File: src/rtl/alu_wb_queue.sv
// In-order result queue between the integer ALU and the writeback port.
// Circular buffer with valid/ready on both sides, synchronous flush and a sticky overflow flag.
module alu_wb_queue #(
   parameter int unsigned XLEN          = 64,
   parameter int unsigned TRANS_ID_BITS = 3,
   parameter int unsigned DEPTH         = 4   // power of two, >= 2
) (
   input  logic                     clk_i,
   input  logic                     rst_ni,
   input  logic                     flush_i,
   input  logic                     alu_valid_i,
   output logic                     alu_ready_o,
   input  logic [TRANS_ID_BITS-1:0] alu_trans_id_i,
   input  logic [XLEN-1:0]          alu_result_i,
   input  logic                     alu_branch_res_i,
   output logic                     wb_valid_o,
   input  logic                     wb_ready_i,
   output logic [TRANS_ID_BITS-1:0] wb_trans_id_o,
   output logic [XLEN-1:0]          wb_result_o,
   output logic                     wb_branch_res_o,
   output logic [$clog2(DEPTH):0]   occupancy_o,
   output logic                     overflow_o
);

   localparam int unsigned PTR_W = $clog2(DEPTH);
   localparam int unsigned CNT_W = PTR_W + 1;
   localparam logic [CNT_W-1:0] FULL_COUNT = CNT_W'(DEPTH);

   // Handshake: a transfer happens on a rising edge where valid && ready are both
   // high and flush_i is low; ready never depends combinationally on the other side.
   logic [TRANS_ID_BITS-1:0] id_mem  [DEPTH];
   logic [XLEN-1:0]          res_mem [DEPTH];
   logic                     br_mem  [DEPTH];

   logic [PTR_W-1:0] wr_ptr;
   logic [PTR_W-1:0] rd_ptr;
   logic [CNT_W-1:0] count;
   logic             overflow_q;
   logic             push;
   logic             pop;

   assign alu_ready_o = (count != FULL_COUNT);
   assign wb_valid_o  = (count != '0);
   assign push        = alu_valid_i && alu_ready_o && !flush_i;
   assign pop         = wb_valid_o && wb_ready_i && !flush_i;
   assign occupancy_o = count;
   assign overflow_o  = overflow_q;

   always_ff @(posedge clk_i or negedge rst_ni) begin
      if (!rst_ni) begin
         wr_ptr <= '0;
         rd_ptr <= '0;
         count  <= '0;
      end else if (flush_i) begin
         wr_ptr <= '0;
         rd_ptr <= '0;
         count  <= '0;
      end else begin
         if (push) wr_ptr <= wr_ptr + PTR_W'(1);
         if (pop)  rd_ptr <= rd_ptr + PTR_W'(1);
         if (push && !pop)      count <= count + CNT_W'(1);
         else if (pop && !push) count <= count - CNT_W'(1);
      end
   end

   // Sticky until reset; a flush does not clear it.
   always_ff @(posedge clk_i or negedge rst_ni) begin
      if (!rst_ni) begin
         overflow_q <= 1'b0;
      end else if (alu_valid_i && !alu_ready_o) begin
         overflow_q <= 1'b1;
      end
   end

   // Storage needs no reset: entries are only observable while counted as valid.
   always_ff @(posedge clk_i) begin
      if (push) begin
         id_mem[wr_ptr]  <= alu_trans_id_i;
         res_mem[wr_ptr] <= alu_result_i;
         br_mem[wr_ptr]  <= alu_branch_res_i;
      end
   end

   always_comb begin
      wb_trans_id_o   = '0;
      wb_result_o     = '0;
      wb_branch_res_o = 1'b0;
      if (wb_valid_o) begin
         wb_trans_id_o   = id_mem[rd_ptr];
         wb_result_o     = res_mem[rd_ptr];
         wb_branch_res_o = br_mem[rd_ptr];
      end
   end

endmodule

File: config.mk
export PLATFORM = asap7
export DESIGN_NAME = alu_wb_queue
export DESIGN_NICKNAME = d
export VERILOG_FILES = /design/src/rtl/alu_wb_queue.sv
export SDC_FILE = /design/constraint.sdc
export NUM_CORES = 1
export LEC_CHECK = 0
export BUFFER_PORTS_ARGS = -buffer_cell BUFx2_ASAP7_75t_R
export CORE_MARGIN = 1
export CORE_UTILIZATION = 40
export CORNER = TC
export CTS_BUF_LIST = BUFx16f_ASAP7_75t_R
export CTS_CLUSTER_DIAMETER = 25
export DETAILED_ROUTE_END_ITERATION = 12
export PLACE_DENSITY_LB_ADDON = 0.05
export RECOVER_POWER = 25
export SLEW_MARGIN = 20
export SYNTH_ARGS = -nofsm -noshare
export SYNTH_HDL_FRONTEND = slang
export SYNTH_SLANG_ARGS = --single-unit
File: constraint.sdc
# times in ps, capacitances in fF
create_clock -name clk_i -period 370 [get_ports clk_i]
set_clock_uncertainty 5 [all_clocks]
set_input_delay 92.5 -clock clk_i [delete_from_list [all_inputs] [get_ports clk_i]]
set_output_delay 92.5 -clock clk_i [all_outputs]
set_load 1 [all_outputs]
==> results.py, run 1 <==
metrics = {
    "status": {
        "status": "complete, but fails checks",
        "failed_checks": "negative setup slack",
    },
    "timing": {
        "slew_headroom": 0.337,
        "fin_hold_ws_ps": 11.1,
        "period_minus_slack_ps": 405,
        "hold_viol_final": 0,
        "rsz0062_at_grt": "true",
        "tightestPinTransition_ps": 212,
        "maxSlewViolCount": 0,
        "min_period_over_period": 1.09,
        "setup_slack_ps": -34.9,
        "fmax_mhz": 2470,
        "setup_viol": 74,
    },
    "place": {
        "placed_area_um2": 205,
        "port_buffers": 146,
        "dp_hpwl_um": 2780,
        "gp_congestion": 0.536,
        "dp.cells": 1775,
    },
    "logic_synthesis": {
        "avgSynthCellArea_um2": 0.125,
        "synthTopCellsByArea": "DFFHQNx1 40%, OA21x2 11%, OA211x2 8.1%, OR3x1 6.4%, NAND2x1 6.2%",
        "synth_top_cell_by_area": "DFFHQNx1",
        "synth_area_um2": 196,
        "yosys_warnings": 1,
        "synth.top_cell.area_share": 0.404,
        "synth.distinct_cells": 33,
        "synthCells": 1564,
        "yosysSeqAreaShare": 0.420,
        "ys_seq_elements": 280,
    },
    "pwr": {
        "powerDensity_nw_per_um2": 13800,
        "ir_worst_vdd_mv": 6.06,
        "fin_total_pwr_mw": 3.00,
        "leakage_nw": 204,
    },
    "global_route": {
        "grt.total_usage": 0.106,
        "grt_max_degree": 69,
        "grt_pass1_wl_um": 7740,
        "grt_pass1_vias": 12800,
        "grt-ovfl-total": 0,
    },
    "routing": {
        "dr.pass1.iters": 5,
        "vias": 14400,
        "drc": 0,
        "routed_wirelength_um": 5250,
        "wl_m3_um": 2520,
        "m2_length_um": 2220,
        "wl_per_cell_um": 2.88,
        "via_per_inst": 7.91,
        "drtAntennaViolNets": 0,
        "drt-initial-drc-count": 316,
        "dr_wl_m4_um": 402,
    },
    "cells_and_area": {
        "fin_util": 0.450,
        "drive_above_1_share": 0.404,
        "final_nets": 1728,
        "num_antenna_cells": 0,
        "multi_input_area_um2": 92.5,
        "final-seq-area_um2": 82.3,
        "final_area_um2": 217,
        "nFillCells": 2523,
        "area_growth_pct": 10.9,
        "stdcell_count": 1826,
    },
    "die": {
        "dieWidth_um": 24.1,
        "die_area_um2": 583,
        "die_h_um": 24.1,
        "ios": 147,
        "core-area_um2": 483,
        "initial_utilization": 0.406,
        "fp-row-count": 81,
    },
    "worst_setup_path": {
        "critPathArrivalTime_ps": 307,
        "rrSetupSlack_ps": -7,
        "worstPathRequired_ps": 273,
        "path_class": "reg -> out",
        "crit_path_start_kind": "register",
        "cp_max_fo": 14,
        "r2r-start": "occupancy_o[1]",
        "startpoint": "rd_ptr[0]",
        "worstReg2RegEnd": "res_mem[0][11]",
        "endpoint": "wb_result_o[47]",
        "cp-end-kind": "output pin",
        "rr_worst_depth": 6,
    },
    "clock_tree": {
        "numCtsBuffers": 17,
        "hold_buffers": 0,
        "cts_tree": "done",
        "cts_buffer_depth": 3,
        "root_buffer": "BUFx16f",
        "clk_pin_slew_ps": 19,
        "clk_latency_ps": 72,
        "htree_levels": 1,
        "cts.sinks": 280,
    },
    "job": {
        "drv_cap": 0,
    },
    "worst_hold_path": {
        "hold_class": "in -> async",
    },
}
==> layer usage <==
layer	vias up	global-route usage	part of all wire
M2	8148	0.264	0.42
M4	114	0.0200	0.077
M6	0	0	0
M1	5432	-	-
M3	751	0.215	0.48
M5	0	0.0161	0.020
M7	-	0	0
==> per-stage QoR <==
step	setup TNS, ps	setup WS, ps
final	-2115	-34.9
after global routing	-2897	-41.7
after CTS	-2117	-33.6
after detailed placement	0	22.6
after global placement	0	28.1
after floorplan	0	55.5
==> worst max-delay path, stage by stage, from the launching register on <==
cell and delay [ps]:
DFFASRHQNx1 61, BUFx6f 29, INVx4 19, BUFx12f 25, NAND2x1 11, OA211x2 38
OA21x2 26, BUFx3 18
==> synthesized netlist by cell type (all sizes together) <==
| library cell | instances |
|---|---|
| DFFHQN | 272 |
| INV | 215 |
| OA21 | 205 |
| BUF | 144 |
| OR3 | 144 |
| NAND2 | 140 |
| AO21 | 138 |
| OA211 | 137 |
| AND3 | 75 |
| AOI21 | 70 |
| DFFASRHQN | 8 |
| NOR2 | 4 |
| AND2 | 2 |
| AO31 | 1 |
| AOI22 | 1 |
| NAND3 | 1 |
| NOR3 | 1 |
| OA31 | 1 |
| OA33 | 1 |
| OAI21 | 1 |
| TIEHI | 1 |
| XNOR2 | 1 |
| XOR2 | 1 |
==> power breakdown <==
group	total, mW	internal [mW]	switching [mW]
Clock	0.670	0.343	0.327
Combinational	0.825	0.469	0.355
Sequential	1.51	1.35	0.158
==> how the worst min path moves through the flow <==
stage / slack, ps / start / cells after the start / end
floorplan: 49 / overflow_o / 1 / overflow_o
global placement: 51 / overflow_o / 1 / overflow_o
detailed placement: 52 / overflow_o / 1 / overflow_o
CTS: 8 / rst_ni / 1 / overflow_o
global route: 6 / rst_ni / 1 / overflow_o
finish: 11 / rst_ni / 1 / occupancy_o[0]
==> sequential cells by signal, summed over array words and instances, names as in the netlist <==
register     flops
res_mem        256
id_mem          12
br_mem           4
occupancy_o      3
rd_ptr           2
wr_ptr           2
overflow_o       1
==> cell families after synthesis <==
| family | share of synthesized area |
|---|---|
| buffers and inverters | 0.112 |
| AND/OR/NAND/NOR | 0.166 |
| other | 0.000223 |
| flip-flops | 0.420 |
| AO/OA/AOI/OAI | 0.301 |
| XOR/XNOR | 0.00164 |
==> cell type report <==
| class | instances | area share |
|---|---|---|
| Clock buffer | 18 | 0.0266 |
| Clock inverter | 10 | 0.00268 |
| Inverter | 215 | 0.0440 |
| Multi-Input combinational cell | 924 | 0.426 |
| Sequential cell | 280 | 0.379 |
| Tap cell | 162 | 0.0217 |
| Tie cell | 8 | 0.00161 |
| Timing Repair Buffer | 208 | 0.0987 |
| Timing Repair inverter | 1 | 0.000402 |
==> cells in the final DEF, fill, tap and decap left out, types with 32 or more instances in the layout <==
cell / instances
AND3x1: 74
INVx1: 212
BUFx3: 32
DFFHQNx1: 272
OR3x1: 144
NAND2x1: 127
AO21x1: 68
BUFx2: 132
OA21x2: 205
AO21x2: 70
OA211x2: 137
AOI21x1: 70
==> what timing repair did <==
| item | CTS | global route |
|---|---|---|
| setup buffers | 3 | 0 |
| gates resized for setup | 70 | 6 |
| cloned | 20 | 0 |
| endpoints found under the setup margin | 68 | 69 |
| pin swaps | 13 | 0 |
Power figures use the tool's default switching activity.
==> inputs of run 2 (changes only) <==
--- a/config.mk
+++ b/config.mk
@@ -13,7 +13,6 @@
 export CTS_CLUSTER_DIAMETER = 25
 export DETAILED_ROUTE_END_ITERATION = 12
 export PLACE_DENSITY_LB_ADDON = 0.05
-export RECOVER_POWER = 25
 export SLEW_MARGIN = 20
 export SYNTH_ARGS = -nofsm -noshare
 export SYNTH_HDL_FRONTEND = slang
==> run 2 against run 1 <==
  * The flow still finishes with violations (negative setup slack)
  * Sequential power about the same
  * Core utilization increased by 0.094 points
  * Combinational power about the same
  * Global-route usage unchanged
  * Register-to-register slack improved by 72 ps
  * Cell count unchanged
  * Critical path type unchanged
==> results.py, run 2 (same netlist as run 1, synthesis figures left out) <==
metrics = {
    "timing": {
        "min_period_over_period": 1.09,
        "maxSlewViolCount": 0,
        "period_minus_slack_ps": 405,
        "rsz0062_at_grt": "true",
        "fmax_mhz": 2470,
        "setup_slack_ps": -34.6,
        "setup_viol": 68,
        "hold_viol_final": 0,
        "fin_hold_ws_ps": 11.0,
        "tightestPinTransition_ps": 119,
        "slew_headroom": 0.628,
    },
    "cells_and_area": {
        "final-seq-area_um2": 82.3,
        "area_growth_pct": 11.1,
        "num_antenna_cells": 0,
        "nFillCells": 2512,
        "mostFrequentLayoutCell": "DFFHQNx1",
        "final_area_um2": 218,
        "top_register": "res_mem",
        "final_nets": 1728,
        "largest_register_ffs": 256,
        "drive_above_1_share": 0.406,
        "largestRegisters": "res_mem: 256 flops, id_mem: 12 flops, br_mem: 4 flops",
        "stdcell_count": 1826,
        "multi_input_area_um2": 92.5,
        "final_cell_mix": "272 x DFFHQNx1, 210 x INVx1, 205 x OA21x2",
    },
    "global_route": {
        "grt_max_degree": 69,
        "grt_pass1_vias": 12800,
        "grt-ovfl-total": 0,
        "grt.total_usage": 0.106,
        "grt_pass1_wl_um": 7740,
    },
    "die": {
        "die_area_um2": 583,
        "die_h_um": 24.1,
        "initial_utilization": 0.406,
        "fp-row-count": 81,
        "dieWidth_um": 24.1,
        "ios": 147,
        "core-area_um2": 483,
    },
    "pwr": {
        "leakage_nw": 205,
        "powerDensity_nw_per_um2": 13800,
        "fin_total_pwr_mw": 3.00,
        "ir_worst_vdd_mv": 6.06,
    },
    "worst_setup_path": {
        "critPathArrivalTime_ps": 307,
        "crit_path_start_kind": "register",
        "max_stage_delay_ps": 61,
        "cp_cell_sequence": "BUFx6f -> INVx4 -> BUFx12f -> NAND2x1 -> OA211x2 -> OA21x2 -> BUFx3",
        "path_delay_family": "buffers and inverters",
        "path_class": "reg -> out",
        "slowest_stage": "DFFASRHQNx1",
        "cp_num_buf_inv": 4,
        "worstPathRequired_ps": 273,
        "cp-end-kind": "output pin",
        "cp_max_fo": 14,
    },
    "clock_tree": {
        "clk_pin_slew_ps": 18,
        "hold_buffers": 0,
        "clk_latency_ps": 72,
        "htree_levels": 1,
        "cts_tree": "done",
        "cts.sinks": 280,
        "cts_buffer_depth": 3,
        "numCtsBuffers": 17,
        "root_buffer": "BUFx16f",
    },
    "routing": {
        "vias": 14500,
        "wl_per_cell_um": 2.88,
        "dr.pass1.iters": 4,
        "drt-initial-drc-count": 333,
        "drtAntennaViolNets": 0,
        "drc": 0,
        "routed_wirelength_um": 5260,
        "via_per_inst": 7.94,
    },
    "status": {
        "status": "complete, but fails checks",
        "failed_checks": "negative setup slack",
    },
    "place": {
        "placed_area_um2": 205,
        "dp.cells": 1775,
        "gp_congestion": 0.536,
        "port_buffers": 146,
        "dp_hpwl_um": 2780,
    },
    "job": {
        "drv_cap": 0,
    },
    "worst_hold_path": {
        "hold_class": "in -> async",
    },
}
[run 2: cell types whose count changed in the layout (fill, tap and decap cells not counted), moves of 2 or more]
| cell | change |
|---|---|
| BUFx6f | +3 |
| BUFx2 | -6 |
| INVx1 | -2 |
| BUFx3 | +2 |
[run 2: metrics by stage]
stage,TNS [ps],worst slack (ps),util
floorplan,0,55.5,-
CTS,-2117,-33.6,0.451
finish,-2079,-34.6,0.451
detailed placement,0,22.6,0.424
global route,-2646,-41.7,0.451
global placement,0,28.1,0.424
[run 2: where the power goes]
| group | leakage [nW] | total, mW | internal [mW] | switching, mW |
|---|---|---|---|---|
| logic | 131 | 0.826 | 0.470 | 0.356 |
| clock network | 9.72 | 0.670 | 0.343 | 0.328 |
| registers | 63.7 | 1.51 | 1.35 | 0.158 |
| total | 205 | 3.00 | 2.16 | 0.842 |
[run 2: final timing paths]
path                       depth (start not counted)               to  slack [ps]              from
max                                                7  wb_result_o[47]         -35         rd_ptr[0]
min                                                1   occupancy_o[0]          11            rst_ni
max reg2reg                                        6   res_mem[0][11]          65    occupancy_o[1]
min reg2reg                                        1       overflow_o          52        overflow_o
max in group asynchronous                          1        wr_ptr[1]         329            rst_ni
min in group clk_i                                 2   res_mem[1][26]          40  alu_result_i[26]
[run 2: final cells by class]
cell class	instances	area share
Clock buffer	18	0.0265
Clock inverter	10	0.00268
Timing Repair inverter	1	0.000402
Tap cell	162	0.0217
Sequential cell	280	0.378
Timing Repair Buffer	208	0.100
Multi-Input combinational cell	924	0.425
Tie cell	8	0.00161
Inverter	215	0.0442
[run 2: worst register-to-register path, delay by kind of cell (launching register included)]
family                 cells  stage delay (ps)
AO/OA/AOI/OAI              2               62
buffers and inverters      3               92
flip-flops                 1               66
AND/OR/NAND/NOR            1               67
[run 2: per-layer routing]
metal  up-vias  routed length (um)  track usage  part of all wire
M1        5432                   -            -                 -
M2        8195                2230        0.264              0.42
M3         760                2520        0.215              0.48
M4         114                 401       0.0200             0.076
M5           0                 108       0.0161             0.021
M6           0                   0            0                 0
M7           -                   0            0                 0
[run 2: what timing repair did]
action,in CTS,in global routing
pin swaps,13,0
setup endpoints to repair,68,69
gates resized for setup,70,6
setup buffers,3,0
gates cloned,20,0
==> inputs of run 3 (changes only) <==
--- a/config.mk
+++ b/config.mk
@@ -7,7 +7,7 @@
 export LEC_CHECK = 0
 export BUFFER_PORTS_ARGS = -buffer_cell BUFx2_ASAP7_75t_R
 export CORE_MARGIN = 1
-export CORE_UTILIZATION = 40
+export CORE_UTILIZATION = 45
 export CORNER = TC
 export CTS_BUF_LIST = BUFx16f_ASAP7_75t_R
 export CTS_CLUSTER_DIAMETER = 25
==> run 3 against run 2 <==
  * The run still ends with negative setup slack unresolved
  * Non-clock buffer count up 3
  * Fmax shrank 2.8%
  * Worst hold slack better by 0.85 ps
  * First-iteration DRC count fell by 17%
  * Sequential power about the same
  * Setup slack worse by 11 ps
  * Die area decreased by 10%
  * Combinational power increased by 2%
  * Critical path depth is 1 lower
  * Register-to-register slack lost 8 ps
==> results.py, run 3 (same netlist as run 1, synthesis figures left out) <==
metrics = {
    "die": {
        "die_area_um2": 523,
        "ios": 147,
        "dieWidth_um": 22.9,
        "initial_utilization": 0.453,
        "core-area_um2": 433,
        "fp-row-count": 77,
        "die_h_um": 22.9,
    },
    "clock_tree": {
        "clk_latency_ps": 68,
        "root_buffer": "BUFx16f",
        "cts_buffer_depth": 3,
        "clk_pin_slew_ps": 19,
        "hold_buffers": 0,
        "numCtsBuffers": 17,
        "cts_tree": "done",
        "cts.sinks": 280,
        "htree_levels": 1,
    },
    "timing": {
        "min_period_over_period": 1.12,
        "slew_headroom": 0.493,
        "setup_viol": 68,
        "maxSlewViolCount": 0,
        "setup_slack_ps": -46.0,
        "tightestPinTransition_ps": 162,
        "hold_viol_final": 0,
        "rsz0062_at_grt": "true",
        "period_minus_slack_ps": 416,
        "fmax_mhz": 2400,
    },
    "cells_and_area": {
        "num_antenna_cells": 0,
        "largest_register_ffs": 256,
        "nFillCells": 2280,
        "largestRegisters": "res_mem: 256 flops, id_mem: 12 flops, br_mem: 4 flops",
        "final_nets": 1730,
        "final_cell_mix": "272 x DFFHQNx1, 208 x INVx1, 205 x OA21x2",
        "area_growth_pct": 11.9,
        "mostFrequentLayoutCell": "DFFHQNx1",
        "drive_above_1_share": 0.422,
        "final_area_um2": 219,
        "top_register": "res_mem",
    },
    "worst_setup_path": {
        "critPathArrivalTime_ps": 319,
        "slowest_stage": "DFFASRHQNx1",
        "cp_cell_sequence": "BUFx3 -> BUFx8 -> NAND2x1 -> OA211x2 -> OA21x2 -> BUFx2",
        "worstPathRequired_ps": 273,
        "path_class": "reg -> out",
        "cp_num_buf_inv": 3,
        "cp-end-kind": "output pin",
        "path_delay_family": "buffers and inverters",
        "cp_max_fo": 17,
        "crit_path_start_kind": "register",
        "max_stage_delay_ps": 76,
    },
    "pwr": {
        "powerDensity_nw_per_um2": 13800,
        "ir_worst_vdd_mv": 6.08,
        "fin_total_pwr_mw": 3.02,
        "leakage_nw": 207,
    },
    "global_route": {
        "grt.total_usage": 0.114,
        "grt_pass1_vias": 12900,
        "grt_max_degree": 103,
        "grt-ovfl-total": 0,
        "grt_pass1_wl_um": 7600,
    },
    "routing": {
        "vias": 14700,
        "dr.pass1.iters": 4,
        "drc": 0,
        "via_per_inst": 8.05,
        "drtAntennaViolNets": 0,
        "routed_wirelength_um": 5180,
        "drt-initial-drc-count": 275,
        "wl_per_cell_um": 2.85,
    },
    "status": {
        "failed_checks": "negative setup slack",
        "status": "complete, but fails checks",
    },
    "place": {
        "dp_hpwl_um": 2610,
        "placed_area_um2": 204,
        "port_buffers": 146,
        "gp_congestion": 0.543,
    },
    "job": {
        "drv_cap": 0,
    },
    "worst_hold_path": {
        "hold_class": "in -> async",
    },
}
==> run 3: changes by cell type in the layout (fill, tap and decap cells not counted), sizes merged <==
| cell | before | now |
|---|---|---|
| BUF | 226 | 228 |
| INV | 226 | 227 |
==> run 3: path summary, 6_finish.rpt <==
check	end	cells past startpoint	startpoint	slack (ps)
setup / recovery	wb_result_o[35]	6	rd_ptr[0]	-46
hold / removal	rd_ptr[1]	1	rst_ni	12
setup reg to reg	res_mem[0][2]	6	occupancy_o[0]	57
hold reg to reg	overflow_o	1	overflow_o	53
max in group asynchronous	occupancy_o[0]	1	rst_ni	326
min in group clk_i	res_mem[1][47]	2	alu_result_i[47]	41
==> run 3: per-layer routing <==
layer	vias up	routed length, um	track usage
M2	8264	2180	0.287
M1	5437	-	-
M7	-	0	0
M6	0	3	0
M4	111	436	0.0195
M3	850	2430	0.227
M5	3	129	0.0212
==> run 3: power breakdown <==
| group | internal, mW | switching [mW] |
|---|---|---|
| clock network | 0.329 | 0.333 |
| registers | 1.35 | 0.169 |
| logic | 0.484 | 0.357 |
==> run 3: area by class of cell <==
class | instances | area (um^2) | area share
multi-input combinational | 924 | 93.9 | 0.428
inverter | 215 | 9.61 | 0.0438
timing repair buffer | 211 | 22.4 | 0.102
clock inverter | 12 | 0.831 | 0.00379
tie | 8 | 0.350 | 0.00160
sequential | 280 | 82.3 | 0.375
tap | 154 | 4.49 | 0.0205
clock buffer | 17 | 5.45 | 0.0249
==> run 3: repair_timing <==
item                       in CTS  in global routing
setup endpoints to repair      68                 68
setup buffers                   9                  1
pin swaps                      22                 14
gates resized for setup        79                 25
cloned                         14                  5
==> run 3: worst register-to-register path: stages, from the launching register on <==
cell,delay (ps)
DFFASRHQNx1,65
BUFx3,31
INVx3,15
OA31x2,38
BUFx3,57
AND3x1,72
AO21x1,17
==> run 3: stage by stage <==
stage / utilization / hold WS (ps) / setup slack, ps / TNS (ps) / instances
final: 0.506 / 11.8 / -46.0 / -2814 / 1821
after global routing: 0.506 / 9.23 / -54.9 / -3405 / 1821
after CTS: 0.503 / 11.2 / -48.3 / -2953 / 1816
after detailed placement: 0.471 / 53.5 / 16.3 / 0 / 1764
after global placement: 0.471 / 54.7 / 18.8 / 0 / 1764
after floorplan: - / 48.5 / 55.5 / 0 / 1571
